===== config.mk =====
export PLATFORM = ihp-sg13g2
export DESIGN_NAME = yx_route_engine
export DESIGN_NICKNAME = d
export VERILOG_FILES = /design/src/rtl/yx_route_engine.sv
export SDC_FILE = /design/constraint.sdc
export NUM_CORES = 1
export LEC_CHECK = 0
export ABC_AREA = 1
export BUFFER_PORTS_ARGS = -buffer_cell sg13g2_buf_2
export CAP_MARGIN = 10
export CORE_MARGIN = 20
export CORE_UTILIZATION = 52
export CTS_CLUSTER_DIAMETER = 40
export DETAILED_ROUTE_END_ITERATION = 12
export MAX_ROUTING_LAYER = Metal4
export PLACE_DENSITY_LB_ADDON = 0.2
export SETUP_SLACK_MARGIN = 0.15
export SLEW_MARGIN = 20
export SYNTH_ARGS = -nofsm -noshare
export SYNTH_HDL_FRONTEND = slang
export SYNTH_SLANG_ARGS = --single-unit
export TNS_END_PERCENT = 50

===== constraint.sdc =====
create_clock -name clk_i -period 1.69 [get_ports clk_i]
set_clock_uncertainty 0.05 [all_clocks]
set_input_delay 0.0845 -clock clk_i [delete_from_list [all_inputs] [get_ports clk_i]]
set_output_delay 0.0845 -clock clk_i [all_outputs]
set_load 0.05 [all_outputs]

===== src/rtl/yx_route_engine.sv =====
// -----------------------------------------------------------------------------
// yx_route_engine
//
// Dimension-ordered route computation for one router input port. The head flit
// of each packet carries the destination address, which selects an output
// direction. That direction stays locked for the rest of the packet. Flits pass
// through a single output register that uses valid/ready flow control.
//
// Parameters
//   COORD_W  width of each X / Y coordinate field
//   FLIT_W   flit width (>= 2*COORD_W)
//   MODE     0 = YX order (Y resolved first), 1 = XY order (X resolved first)
//
// Ports
//   clk_i          clock, rising edge
//   rst_i          asynchronous active-high reset
//   router_addr_i  local address, {X, Y}, static during operation
//   in_valid_i     upstream flit valid
//   in_ready_o     engine accepts a flit this cycle
//   in_flit_i      flit; on a head flit, [2*COORD_W-1:0] holds the destination {X, Y}
//   in_head_i      head marker
//   in_tail_i      tail marker (head & tail = single-flit packet)
//   out_valid_o    output flit valid
//   out_ready_i    downstream accepts the output flit
//   out_flit_o     registered flit
//   out_tail_o     registered tail marker
//   out_dir_o      output port: 000 N, 001 S, 010 W, 011 E, 100 local
//   busy_o         a multi-flit packet route is locked
//   err_o          (only with YX_ROUTE_ERR_EN) one-cycle pulse after a
//                  non-head in IDLE or a head in PACKET was accepted
//
// Optional feature macro: YX_ROUTE_ERR_EN
// -----------------------------------------------------------------------------
module yx_route_engine #(
   parameter int COORD_W = 4,
   parameter int FLIT_W  = 32,
   parameter int MODE    = 0
) (
   input  logic                 clk_i,
   input  logic                 rst_i,
   input  logic [2*COORD_W-1:0] router_addr_i,
   input  logic                 in_valid_i,
   output logic                 in_ready_o,
   input  logic [FLIT_W-1:0]    in_flit_i,
   input  logic                 in_head_i,
   input  logic                 in_tail_i,
   output logic                 out_valid_o,
   input  logic                 out_ready_i,
   output logic [FLIT_W-1:0]    out_flit_o,
   output logic                 out_tail_o,
   output logic [2:0]           out_dir_o,
   output logic                 busy_o
`ifdef YX_ROUTE_ERR_EN
   ,
   output logic                 err_o
`endif
);

   typedef enum logic {
      IDLE,
      PACKET
   } state_t;

   typedef enum logic [2:0] {
      DIR_N = 3'b000,
      DIR_S = 3'b001,
      DIR_W = 3'b010,
      DIR_E = 3'b011,
      DIR_L = 3'b100
   } dir_t;

   state_t state_q, state_d;
   dir_t   dir_q, dir_d;
   dir_t   route_dir;
   dir_t   emit_dir;
   logic   emit;
   logic   xfer_in;
   logic   xfer_out;
`ifdef YX_ROUTE_ERR_EN
   logic   err_d;
`endif

   logic [COORD_W-1:0] dx, dy, rx, ry;

   assign dx = in_flit_i[2*COORD_W-1:COORD_W];
   assign dy = in_flit_i[COORD_W-1:0];
   assign rx = router_addr_i[2*COORD_W-1:COORD_W];
   assign ry = router_addr_i[COORD_W-1:0];

   // A new flit can enter when the output register is empty or is being
   // drained in this same cycle.
   assign in_ready_o = !out_valid_o | out_ready_i;
   assign xfer_in    = in_valid_i & in_ready_o;
   assign xfer_out   = out_valid_o & out_ready_i;
   assign busy_o     = (state_q == PACKET);

   // Route computation from the destination field of the incoming flit.
   // East is the direction of decreasing X and west of increasing X.
   always_comb begin
      dir_t y_dir;
      dir_t x_dir;
      y_dir = (dy > ry) ? DIR_N : DIR_S;
      x_dir = (dx < rx) ? DIR_E : DIR_W;
      if ((dx == rx) && (dy == ry))
         route_dir = DIR_L;
      else if (MODE == 0)
         route_dir = (dy != ry) ? y_dir : x_dir;
      else
         route_dir = (dx != rx) ? x_dir : y_dir;
   end

   // Next-state and emit decode.
   // NOTE: every signal gets a default first so that no path leaves one unassigned and infers a latch.
   always_comb begin
      state_d  = state_q;
      dir_d    = dir_q;
      emit     = 1'b0;
      emit_dir = dir_q;
`ifdef YX_ROUTE_ERR_EN
      err_d    = 1'b0;
`endif
      if (xfer_in) begin
         case (state_q)
            IDLE: begin
               if (in_head_i) begin
                  dir_d    = route_dir;
                  emit     = 1'b1;
                  emit_dir = route_dir;
                  if (!in_tail_i)
                     state_d = PACKET;
               end else begin
                  // Stray body/tail flit with no route: drop it.
`ifdef YX_ROUTE_ERR_EN
                  err_d = 1'b1;
`endif
               end
            end
            PACKET: begin
               // A head inside a packet is forwarded as a body flit on the
               // locked route. It is not re-routed.
               emit = 1'b1;
               if (in_tail_i)
                  state_d = IDLE;
`ifdef YX_ROUTE_ERR_EN
               if (in_head_i)
                  err_d = 1'b1;
`endif
            end
            default: state_d = IDLE;
         endcase
      end
   end

   // NOTE: sequential state uses non-blocking assignments so that every register samples pre-edge values.
   // NOTE: all control and datapath registers reset; there is no memory array here to exempt.
   always_ff @(posedge clk_i or posedge rst_i) begin
      if (rst_i) begin
         state_q     <= IDLE;
         dir_q       <= DIR_N;
         out_valid_o <= 1'b0;
         out_flit_o  <= '0;
         out_tail_o  <= 1'b0;
         out_dir_o   <= DIR_N;
      end else begin
         state_q <= state_d;
         dir_q   <= dir_d;
         if (emit) begin
            out_valid_o <= 1'b1;
            out_flit_o  <= in_flit_i;
            out_tail_o  <= in_tail_i;
            out_dir_o   <= emit_dir;
         end else if (xfer_out) begin
            out_valid_o <= 1'b0;
         end
      end
   end

`ifdef YX_ROUTE_ERR_EN
   always_ff @(posedge clk_i or posedge rst_i) begin
      if (rst_i)
         err_o <= 1'b0;
      else
         err_o <= err_d;
   end
`endif

endmodule

### After elaboration in Yosys (flattened, before gate mapping)

Cells that the tools add are included.

| word-level totals | value |
|---|---|
| flip-flop bits (word level) | 41 |
| latch bits | 0 |
| bits in writable memories | 0 |
| ROM bits | 0 |
| input bits | 46 |
| output and inout port bits | 39 |
| logic and storage cells | 33 |
| memories | 0 |

| operators by class | value |
|---|---|
| add/subtract/negate cells | 0 |
| multiply operators | 0 |
| div/mod/pow operators | 0 |
| order comparisons | 2 |
| equal/unequal tests | 3 |
| shift-type cells | 0 |
| mux-type cells | 15 |
| bitwise gates (word level) | 4 |
| reduce and logical (&&, ||, !) cells | 3 |

Operator list:

| kind | count |
|---|---|
| 3-bit two-way mux | 4 |
| 4-bit equality test | 2 |
| 1-bit two-way mux | 8 |
| 4-bit > comparator | 1 |
| 4-bit less-than comparator | 1 |
| 4-bit inequality test | 1 |
| 1-bit case mux with 2 select lines | 2 |
| 1-bit bitwise AND | 2 |
| 2-bit two-way mux | 1 |
| 2-bit nonzero test | 1 |
| 1-bit logical AND | 1 |
| 1-bit logical NOT | 1 |
| 1-bit inverter | 1 |
| 1-bit OR | 1 |

### Logic depth before layout (Yosys ltp)

Gate-level depths: netlist of the first run.

| logic depth | value |
|---|---|
| word-level depth | 7 |
| depth in mapped cells | 10 |
| gate-level depth less buffers | 10 |

### Worst setup path after synthesis of the first run

No wires, ideal clock.

| timing | value |
|---|---|
| path type | flip-flop to flip-flop |
| start | register out_valid_o |
| end | register out_flit_o[12] |
| setup time | 123 ps |
| data arrival time | 1107 ps |
| required time | 1517 ps |
| slack | 410 ps |
| stages on the path, launching flop included | 7 |
| buffers on the path | 2 |
| clock period less this slack | 1280 ps |
| cell sequence | dfrbpq_1 > nand2b_2 > and2_2 > nand2_1 > buf_4 > buf_8 > mux2_1 |

| on the way | value |
|---|---|
| longest elaborated chain between the ends | 4 |

Ends and longest elaborated chain:

| what | RTL line | text |
|---|---|---|
| from (decl) | 47 | `output logic out_valid_o,` |
| from (signal assigned) | 160 | `out_valid_o <= 1'b0;` |
| from (signal assigned) | 168 | `out_valid_o <= 1'b1;` |
| from (signal assigned) | 173 | `out_valid_o <= 1'b0;` |
| 1-bit logical NOT | 92 | `assign in_ready_o = !out_valid_o \| out_ready_i;` |
| 1-bit OR | 92 |  |
| via in_ready_o | 43 | `output logic in_ready_o,` |
| 1-bit bitwise AND | 93 | `assign xfer_in = in_valid_i & in_ready_o;` |
| 1-bit two-way mux | 122 | `if (xfer_in) begin` |
| to (signal assigned) | 169 | `out_flit_o <= in_flit_i;` |
| to (decl) | 49 | `output logic [FLIT_W-1:0] out_flit_o,` |

The timed path passes the listed nets, and every way through them passes these cells.
A chain may end at the register's enable or synchronous reset.

### Final worst setup path of the first run

| timing | value |
|---|---|
| start | register out_valid_o |
| end | register out_flit_o[13] |

| on the way | value |
|---|---|
| longest elaborated chain between the ends | 4 |

Ends and longest elaborated chain:

| what | RTL line |
|---|---|
| 1-bit logical NOT | 92 |
| 1-bit OR | 92 |
| 1-bit bitwise AND | 93 |
| 1-bit two-way mux | 122 |

No other way between the ends.

==> flow_metrics.py, run 1 <==
metrics = {
    "route": {
        "wl_per_cell_um": 24.3,
        "routed-via-count": 1475,
        "wirelength_um": 7160,
        "drc": 0,
        "antenna_left": 0,
        "drt_pass1_iterations": 4,
        "via_per_inst": 5.00,
        "drt_iter0_markers": 34,
    },
    "timing": {
        "finalCritPeriodShare_pct": 72.9,
        "worstMarginPinSlew_ns": 0.263,
        "drv_fanout": 0,
        "min_period_ns": 1.23,
        "rsz0062_at_grt": "no",
        "fmax_ghz": 0.811,
        "setup_viol": 0,
        "post-route-worst-setup-slack_ns": 0.457,
        "maxSlewHeadroom_pct": 89.5,
        "setup_tns_ns": 0,
        "maxSlewViolCount": 0,
        "hold_viol": 0,
    },
    "critical_path": {
        "cpMaxStageDelayCell": "buf_1",
        "max_stage_delay_ns": 0.23,
        "crit_path_cell_trace": "nand2b_2, and2_2, nand2_1, buf_2, buf_1, mux2_1",
        "start_kind": "register",
        "cp.arrival_ns": 1.28,
        "endpoint_kind": "register",
        "ff2ff_path_depth": 6,
        "critPathMaxFanout": 8,
        "path_class": "register to register",
        "cp.required_ns": 1.74,
    },
    "clock_network": {
        "clk_pin_slew_ns": 0.04,
        "clk_latency_ns": 0.22,
        "clock_sinks": 41,
        "cts_tree": "built",
        "htreeDepth": 3,
        "cts_inserted_buffers": 9,
        "clockBufferDepth": 2,
        "ctsRootBufferMaster": "buf_4",
    },
    "power": {
        "design_power_total_mw": 2.91,
        "p_sw_mw": 0.817,
        "leakagePower_nw": 127,
        "power_density_mw_per_mm2": 638,
        "power.share.switching_pct": 28.1,
        "clkPwrFrac_pct": 14.6,
        "ir_drop_v": 0.0159,
        "seqPwrFrac_pct": 57.1,
        "p_int_mw": 2.09,
        "combPwrFrac_pct": 28.3,
    },
    "layout": {
        "drive_above_1_share_pct": 33.6,
        "final_cell_area_mm2": 0.00455,
        "antennaDiodeCount": 0,
        "fillerInstances": 260,
        "nets": 336,
        "syn2layout_area_growth_pct": 37.2,
        "instances_no_fill": 295,
    },
    "placement": {
        "dp.cells": 261,
        "pre_cts_ws_ns": 0.454,
        "dpl.hpwl_um": 5480,
        "placed_cell_area_mm2": 0.00409,
        "portBuffers": 84,
        "gp_congestion": 0.653,
    },
    "synthesis": {
        "syn_inst": 168,
        "ys_seq_area_share_pct": 60.5,
        "synth_warnings": 1,
        "synth.avg_cell_area_um2": 19.8,
        "netlist_area_mm2": 0.00332,
        "synth_nets": 214,
        "ys_seq_elements": 41,
        "ys_types": 20,
    },
    "floorplan": {
        "coreArea_mm2": 0.00602,
        "die_area_mm2": 0.0144,
        "die_y_um": 120,
        "num_rows": 20,
        "start_util_pct": 55.1,
        "pin_count": 85,
        "taps": 0,
        "dieWidth_um": 120,
    },
    "flow_run": {
        "cap_violations": 0,
    },
    "global_routing": {
        "grt_max_degree": 9,
        "grt_util_all_layers_pct": 9.89,
        "grt_overflow": 0,
        "grt_pass1_vias": 1583,
        "antenna_found_initial": 0,
        "grt_pass1_wl_um": 10700,
    },
    "min_path": {
        "hold_class": "input pin to register",
        "holdPathStages": 2,
    },
    "run_status": {
        "status": "completed",
    },
}
## layout make-up
class / instances / area (µm²) / area share, %
inverter: 20 / 111 / 2.43
clock buffer: 9 / 131 / 2.87
clock inverter: 7 / 38.1 / 0.837
multi-input combinational: 102 / 1100 / 24.3
sequential: 41 / 2010 / 44.1
timing repair buffer: 116 / 1160 / 25.5
## flip-flops by register name, indices dropped and copies added, names as in the netlist
signal	flops
out_flit_o	32
dir_q	3
out_dir_o	3
busy_o	1
out_tail_o	1
out_valid_o	1
## worst paths after layout
kind / from / endpoint / slack, ns
hold reg to reg: out_flit_o[2]$_DFFE_PP0P_ / out_flit_o[2]$_DFFE_PP0P_ / 0.24
max in group asynchronous: rst_i / out_valid_o$_DFFE_PP0P_ / 0.98
min in group asynchronous: rst_i / out_flit_o[23]$_DFFE_PP0P_ / 0.16
setup / recovery: out_valid_o$_DFFE_PP0P_ / out_flit_o[13]$_DFFE_PP0P_ / 0.46
setup reg to reg: out_valid_o$_DFFE_PP0P_ / out_flit_o[13]$_DFFE_PP0P_ / 0.46
hold / removal: in_flit_i[16] / out_flit_o[16]$_DFFE_PP0P_ / 0.01
## worst max-delay path, delay by kind of cell (launching register included)
kind,cells,cell delay [ns]
flops,1,0.19
simple gates,3,0.26
buf+inv,2,0.39
mux,1,0.21
## per-stage QoR
stage / hold slack [ns] / utilization, %
2_1_floorplan: 0.156 / -
3_3_place_gp: 0.227 / 67.9
3_5_place_dp: 0.228 / 67.9
4_1_cts: 0.0000217 / 75.6
5_1_grt: 0.00586 / 75.6
6_report: 0.0118 / 75.6
## cells by family (layout without fill, tap and decap cells)
logic type      after synthesis  count (layout)  share of synthesized area, %
buf+inv                      25             152                          6.18
flops                        41              41                          60.5
compound gates               13              13                          3.66
xor+xnor                      2               2                         0.875
simple gates                 61              61                          14.5
mux                          26              26                          14.2
## routing by layer
metal | global-route usage (%) | wire length, µm | vias to the layer above
Metal1 | - | - | 819
Metal2 | 19.4 | 4230 | 638
Metal3 | 9.98 | 2800 | 18
Metal4 | 0.269 | 128 | 0
Metal5 | - | 0 | -
## synth_stat cells, drive strengths merged
master | instances | area (µm²)
dfrbpq | 41 | 2010
inv | 20 | 111
nor2 | 4 | 29.0
buf | 5 | 94.3
mux2 | 26 | 472
o21ai | 7 | 63.5
and2 | 3 | 29.0
nand3 | 5 | 45.4
a21oi | 4 | 36.3
nand2b | 6 | 59.9
xor2 | 2 | 29.0
a22oi | 2 | 21.7
nand2 | 41 | 301
nor2b | 2 | 18.1
## power by group through the flow
| stage | logic (mW) | clock network, mW | registers, mW |
|---|---|---|---|
| 3_5_place_dp | 0.801 | 0 | 1.67 |
| 3_3_place_gp | 0.792 | 0 | 1.67 |
| 4_1_cts | 0.829 | 0.437 | 1.66 |
| 5_1_grt | 0.870 | 0.469 | 1.68 |
| 6_report | 0.822 | 0.426 | 1.66 |
| 2_1_floorplan | 0.214 | 0 | 2.01 |
## cells in the final DEF (no fill, tap or decap), types with 4 or more instances in the layout
cell	count
buf_1	12
dlygate4sd3_1	18
buf_2	86
inv_1	26
mux2_1	26
dfrbpq_1	41
a21oi_1	4
nand3_1	5
nand2b_1	5
o21ai_1	7
buf_4	9
nor2_1	4
nand2_1	40
## timing repair
| action | CTS | global route |
|---|---|---|
| hold buffers | 18 | 0 |
| setup endpoints to repair | 0 | 0 |
| hold endpoints to repair | 18 | 0 |
| setup buffers | 0 | 0 |
| gates resized for setup | 0 | 0 |
Power figures use the tool's default switching activity.
==> inputs of run 2 (changes only) <==
--- a/config.mk
+++ b/config.mk
@@ -9,7 +9,7 @@
 export BUFFER_PORTS_ARGS = -buffer_cell sg13g2_buf_2
 export CAP_MARGIN = 10
 export CORE_MARGIN = 20
-export CORE_UTILIZATION = 52
+export CORE_UTILIZATION = 48
 export CTS_CLUSTER_DIAMETER = 40
 export DETAILED_ROUTE_END_ITERATION = 12
 export MAX_ROUTING_LAYER = Metal4
==> constraint.sdc (replaced) <==
create_clock -name clk_i -period 1.2 [get_ports clk_i]
set_clock_uncertainty 0.05 [all_clocks]
set_input_delay 0.06 -clock clk_i [delete_from_list [all_inputs] [get_ports clk_i]]
set_output_delay 0.06 -clock clk_i [all_outputs]
set_load 0.05 [all_outputs]
==> run 2 against run 1 <==
Against the previous run: utilization up 1.3 points; combinational power up 51%; largest cell class unchanged; first-iteration DRC count up 100%; critical path type is now input pin to register; sequential power up 41%; largest power group unchanged.
==> flow_metrics.py, run 2 (synthesis gave the netlist of run 1 again) <==
metrics = {
    "global_routing": {
        "grt_pass1_vias": 1723,
        "grt_pass1_wl_um": 11200,
        "grt_max_degree": 9,
        "antenna_found_initial": 0,
        "grt_overflow": 0,
        "grt_util_all_layers_pct": 9.41,
    },
    "placement": {
        "portBuffers": 84,
        "dp.cells": 264,
        "dpl.hpwl_um": 5400,
        "gp_congestion": 0.691,
    },
    "route": {
        "routed-via-count": 1622,
        "via_per_inst": 4.98,
        "drt_iter0_markers": 69,
        "antenna_left": 0,
        "drc": 0,
        "drt_pass1_iterations": 4,
        "wirelength_um": 7370,
        "wl_per_cell_um": 22.6,
    },
    "critical_path": {
        "start_kind": "input pin",
        "cp.required_ns": 1.25,
        "critPathLaunch": "in_flit_i[2]",
        "cp.arrival_ns": 1.07,
        "critPathMaxFanout": 2,
        "path_class": "input pin to register",
        "endpoint_kind": "register",
        "r2r_start": "busy_o$_DFFE_PP0P_",
    },
    "floorplan": {
        "die_area_mm2": 0.0152,
        "coreArea_mm2": 0.00655,
        "num_rows": 21,
        "die_y_um": 123,
        "start_util_pct": 50.6,
        "dieWidth_um": 123,
        "taps": 0,
        "pin_count": 85,
    },
    "layout": {
        "top_register": "out_flit_o",
        "nets": 367,
        "fillerInstances": 259,
        "final_cell_mix": "buf_2 (88), dfrbpq_1 (40), nand2_1 (34), dlygate4sd3_1 (34), mux2_1 (26)",
        "antennaDiodeCount": 0,
        "largest_reg_flops": 32,
        "instances_no_fill": 326,
        "syn2layout_area_growth_pct": 51.9,
        "reg_top3": "out_flit_o x32, dir_q x3, out_dir_o x3",
        "drive_above_1_share_pct": 36.5,
        "layout_commonest_cell": "buf_2",
    },
    "clock_network": {
        "ctsRootBufferMaster": "buf_4",
        "clockBufferDepth": 2,
        "cts_tree": "built",
        "clk_latency_ns": 0.22,
        "htreeDepth": 3,
        "cts_inserted_buffers": 9,
        "clk_pin_slew_ns": 0.04,
        "clock_sinks": 41,
    },
    "timing": {
        "maxSlewHeadroom_pct": 91.3,
        "setup_tns_ns": 0,
        "maxSlewViolCount": 0,
        "rsz0062_at_grt": "no",
        "min_period_ns": 1.02,
        "hold_viol": 0,
        "setup_viol": 0,
        "drv_fanout": 0,
        "finalCritPeriodShare_pct": 84.8,
        "fmax_ghz": 0.982,
        "worstMarginPinSlew_ns": 0.219,
    },
    "flow_run": {
        "cap_violations": 0,
    },
    "power": {
        "ir_drop_v": 0.00499,
        "design_power_total_mw": 4.18,
        "power_density_mw_per_mm2": 829,
        "leakagePower_nw": 141,
    },
    "min_path": {
        "holdCritStartpoint": "in_valid_i",
        "hold_class": "input pin to register",
    },
    "run_status": {
        "status": "completed",
    },
}
run 2: cell types whose count changed in the layout (fill, tap and decap cells not counted), moves of 4 or more:
| cell | previous run | this run |
|---|---|---|
| buf_1 | 12 | 20 |
| buf_8 | 0 | 4 |
| dlygate4sd3_1 | 18 | 34 |
| nand2_1 | 40 | 34 |
| nand2_2 | 1 | 7 |
run 2: layer usage:
| metal | wire, µm | GRT usage (%) | vias to the layer above |
|---|---|---|---|
| Metal1 | - | - | 886 |
| Metal5 | 0 | - | - |
| Metal2 | 4190 | 18.1 | 717 |
| Metal3 | 3100 | 9.97 | 19 |
| Metal4 | 88 | 0 | 0 |
run 2: per-stage QoR:
step           setup slack [ns]  util (%)  hold WS (ns)  instance area [µm²]
2_1_floorplan            0.0659         -         0.132                 3400
5_1_grt                   0.120      76.9        0.0276                 5040
3_5_place_dp              0.191      63.9         0.204                 4190
6_report                  0.182      76.9        0.0374                 5040
4_1_cts                   0.156      74.9        0.0261                 4910
3_3_place_gp              0.213      63.9         0.202                 4190
run 2: layout make-up:
type / instances / area, µm² / area share, %
sequential: 41 / 2010 / 39.9
timing repair buffer: 147 / 1610 / 31.9
multi-input combinational: 102 / 1140 / 22.6
clock buffer: 9 / 131 / 2.59
inverter: 20 / 114 / 2.27
clock inverter: 7 / 38.1 / 0.756
run 2: final timing paths:
path                       cells after the start  slack, ns                          to
max                                           11       0.18   out_flit_o[2]$_DFFE_PP0P_
min                                            3       0.04          busy_o$_DFFE_PP0P_
max reg2reg                                    6       0.24   out_flit_o[9]$_DFFE_PP0P_
min reg2reg                                    2       0.24   out_flit_o[4]$_DFFE_PP0P_
max in group asynchronous                      4       0.65          dir_q[1]$_DFF_PP0_
min in group asynchronous                      2       0.16  out_flit_o[19]$_DFFE_PP0P_
run 2: worst max-delay path, cell delays in order:
cell and delay [ns]:
dlygate4sd3_1 0.35, buf_2 0.08, inv_2 0.04, buf_1 0.06
buf_1 0.06, buf_1 0.06, buf_1 0.07, buf_1 0.07
buf_1 0.07, buf_1 0.07, o21ai_1 0.08
run 2: timing repair:
action,CTS,global route
setup buffers,0,12
resized for setup,0,11
endpoints found under the setup margin,0,24
hold buffers,34,0
hold endpoints to repair,35,0
run 2: report_power, final:
group,switching [mW],internal (mW)
logic,0.763,0.479
clock network,0.305,0.293
registers,0.0975,2.24
total,1.17,3.01
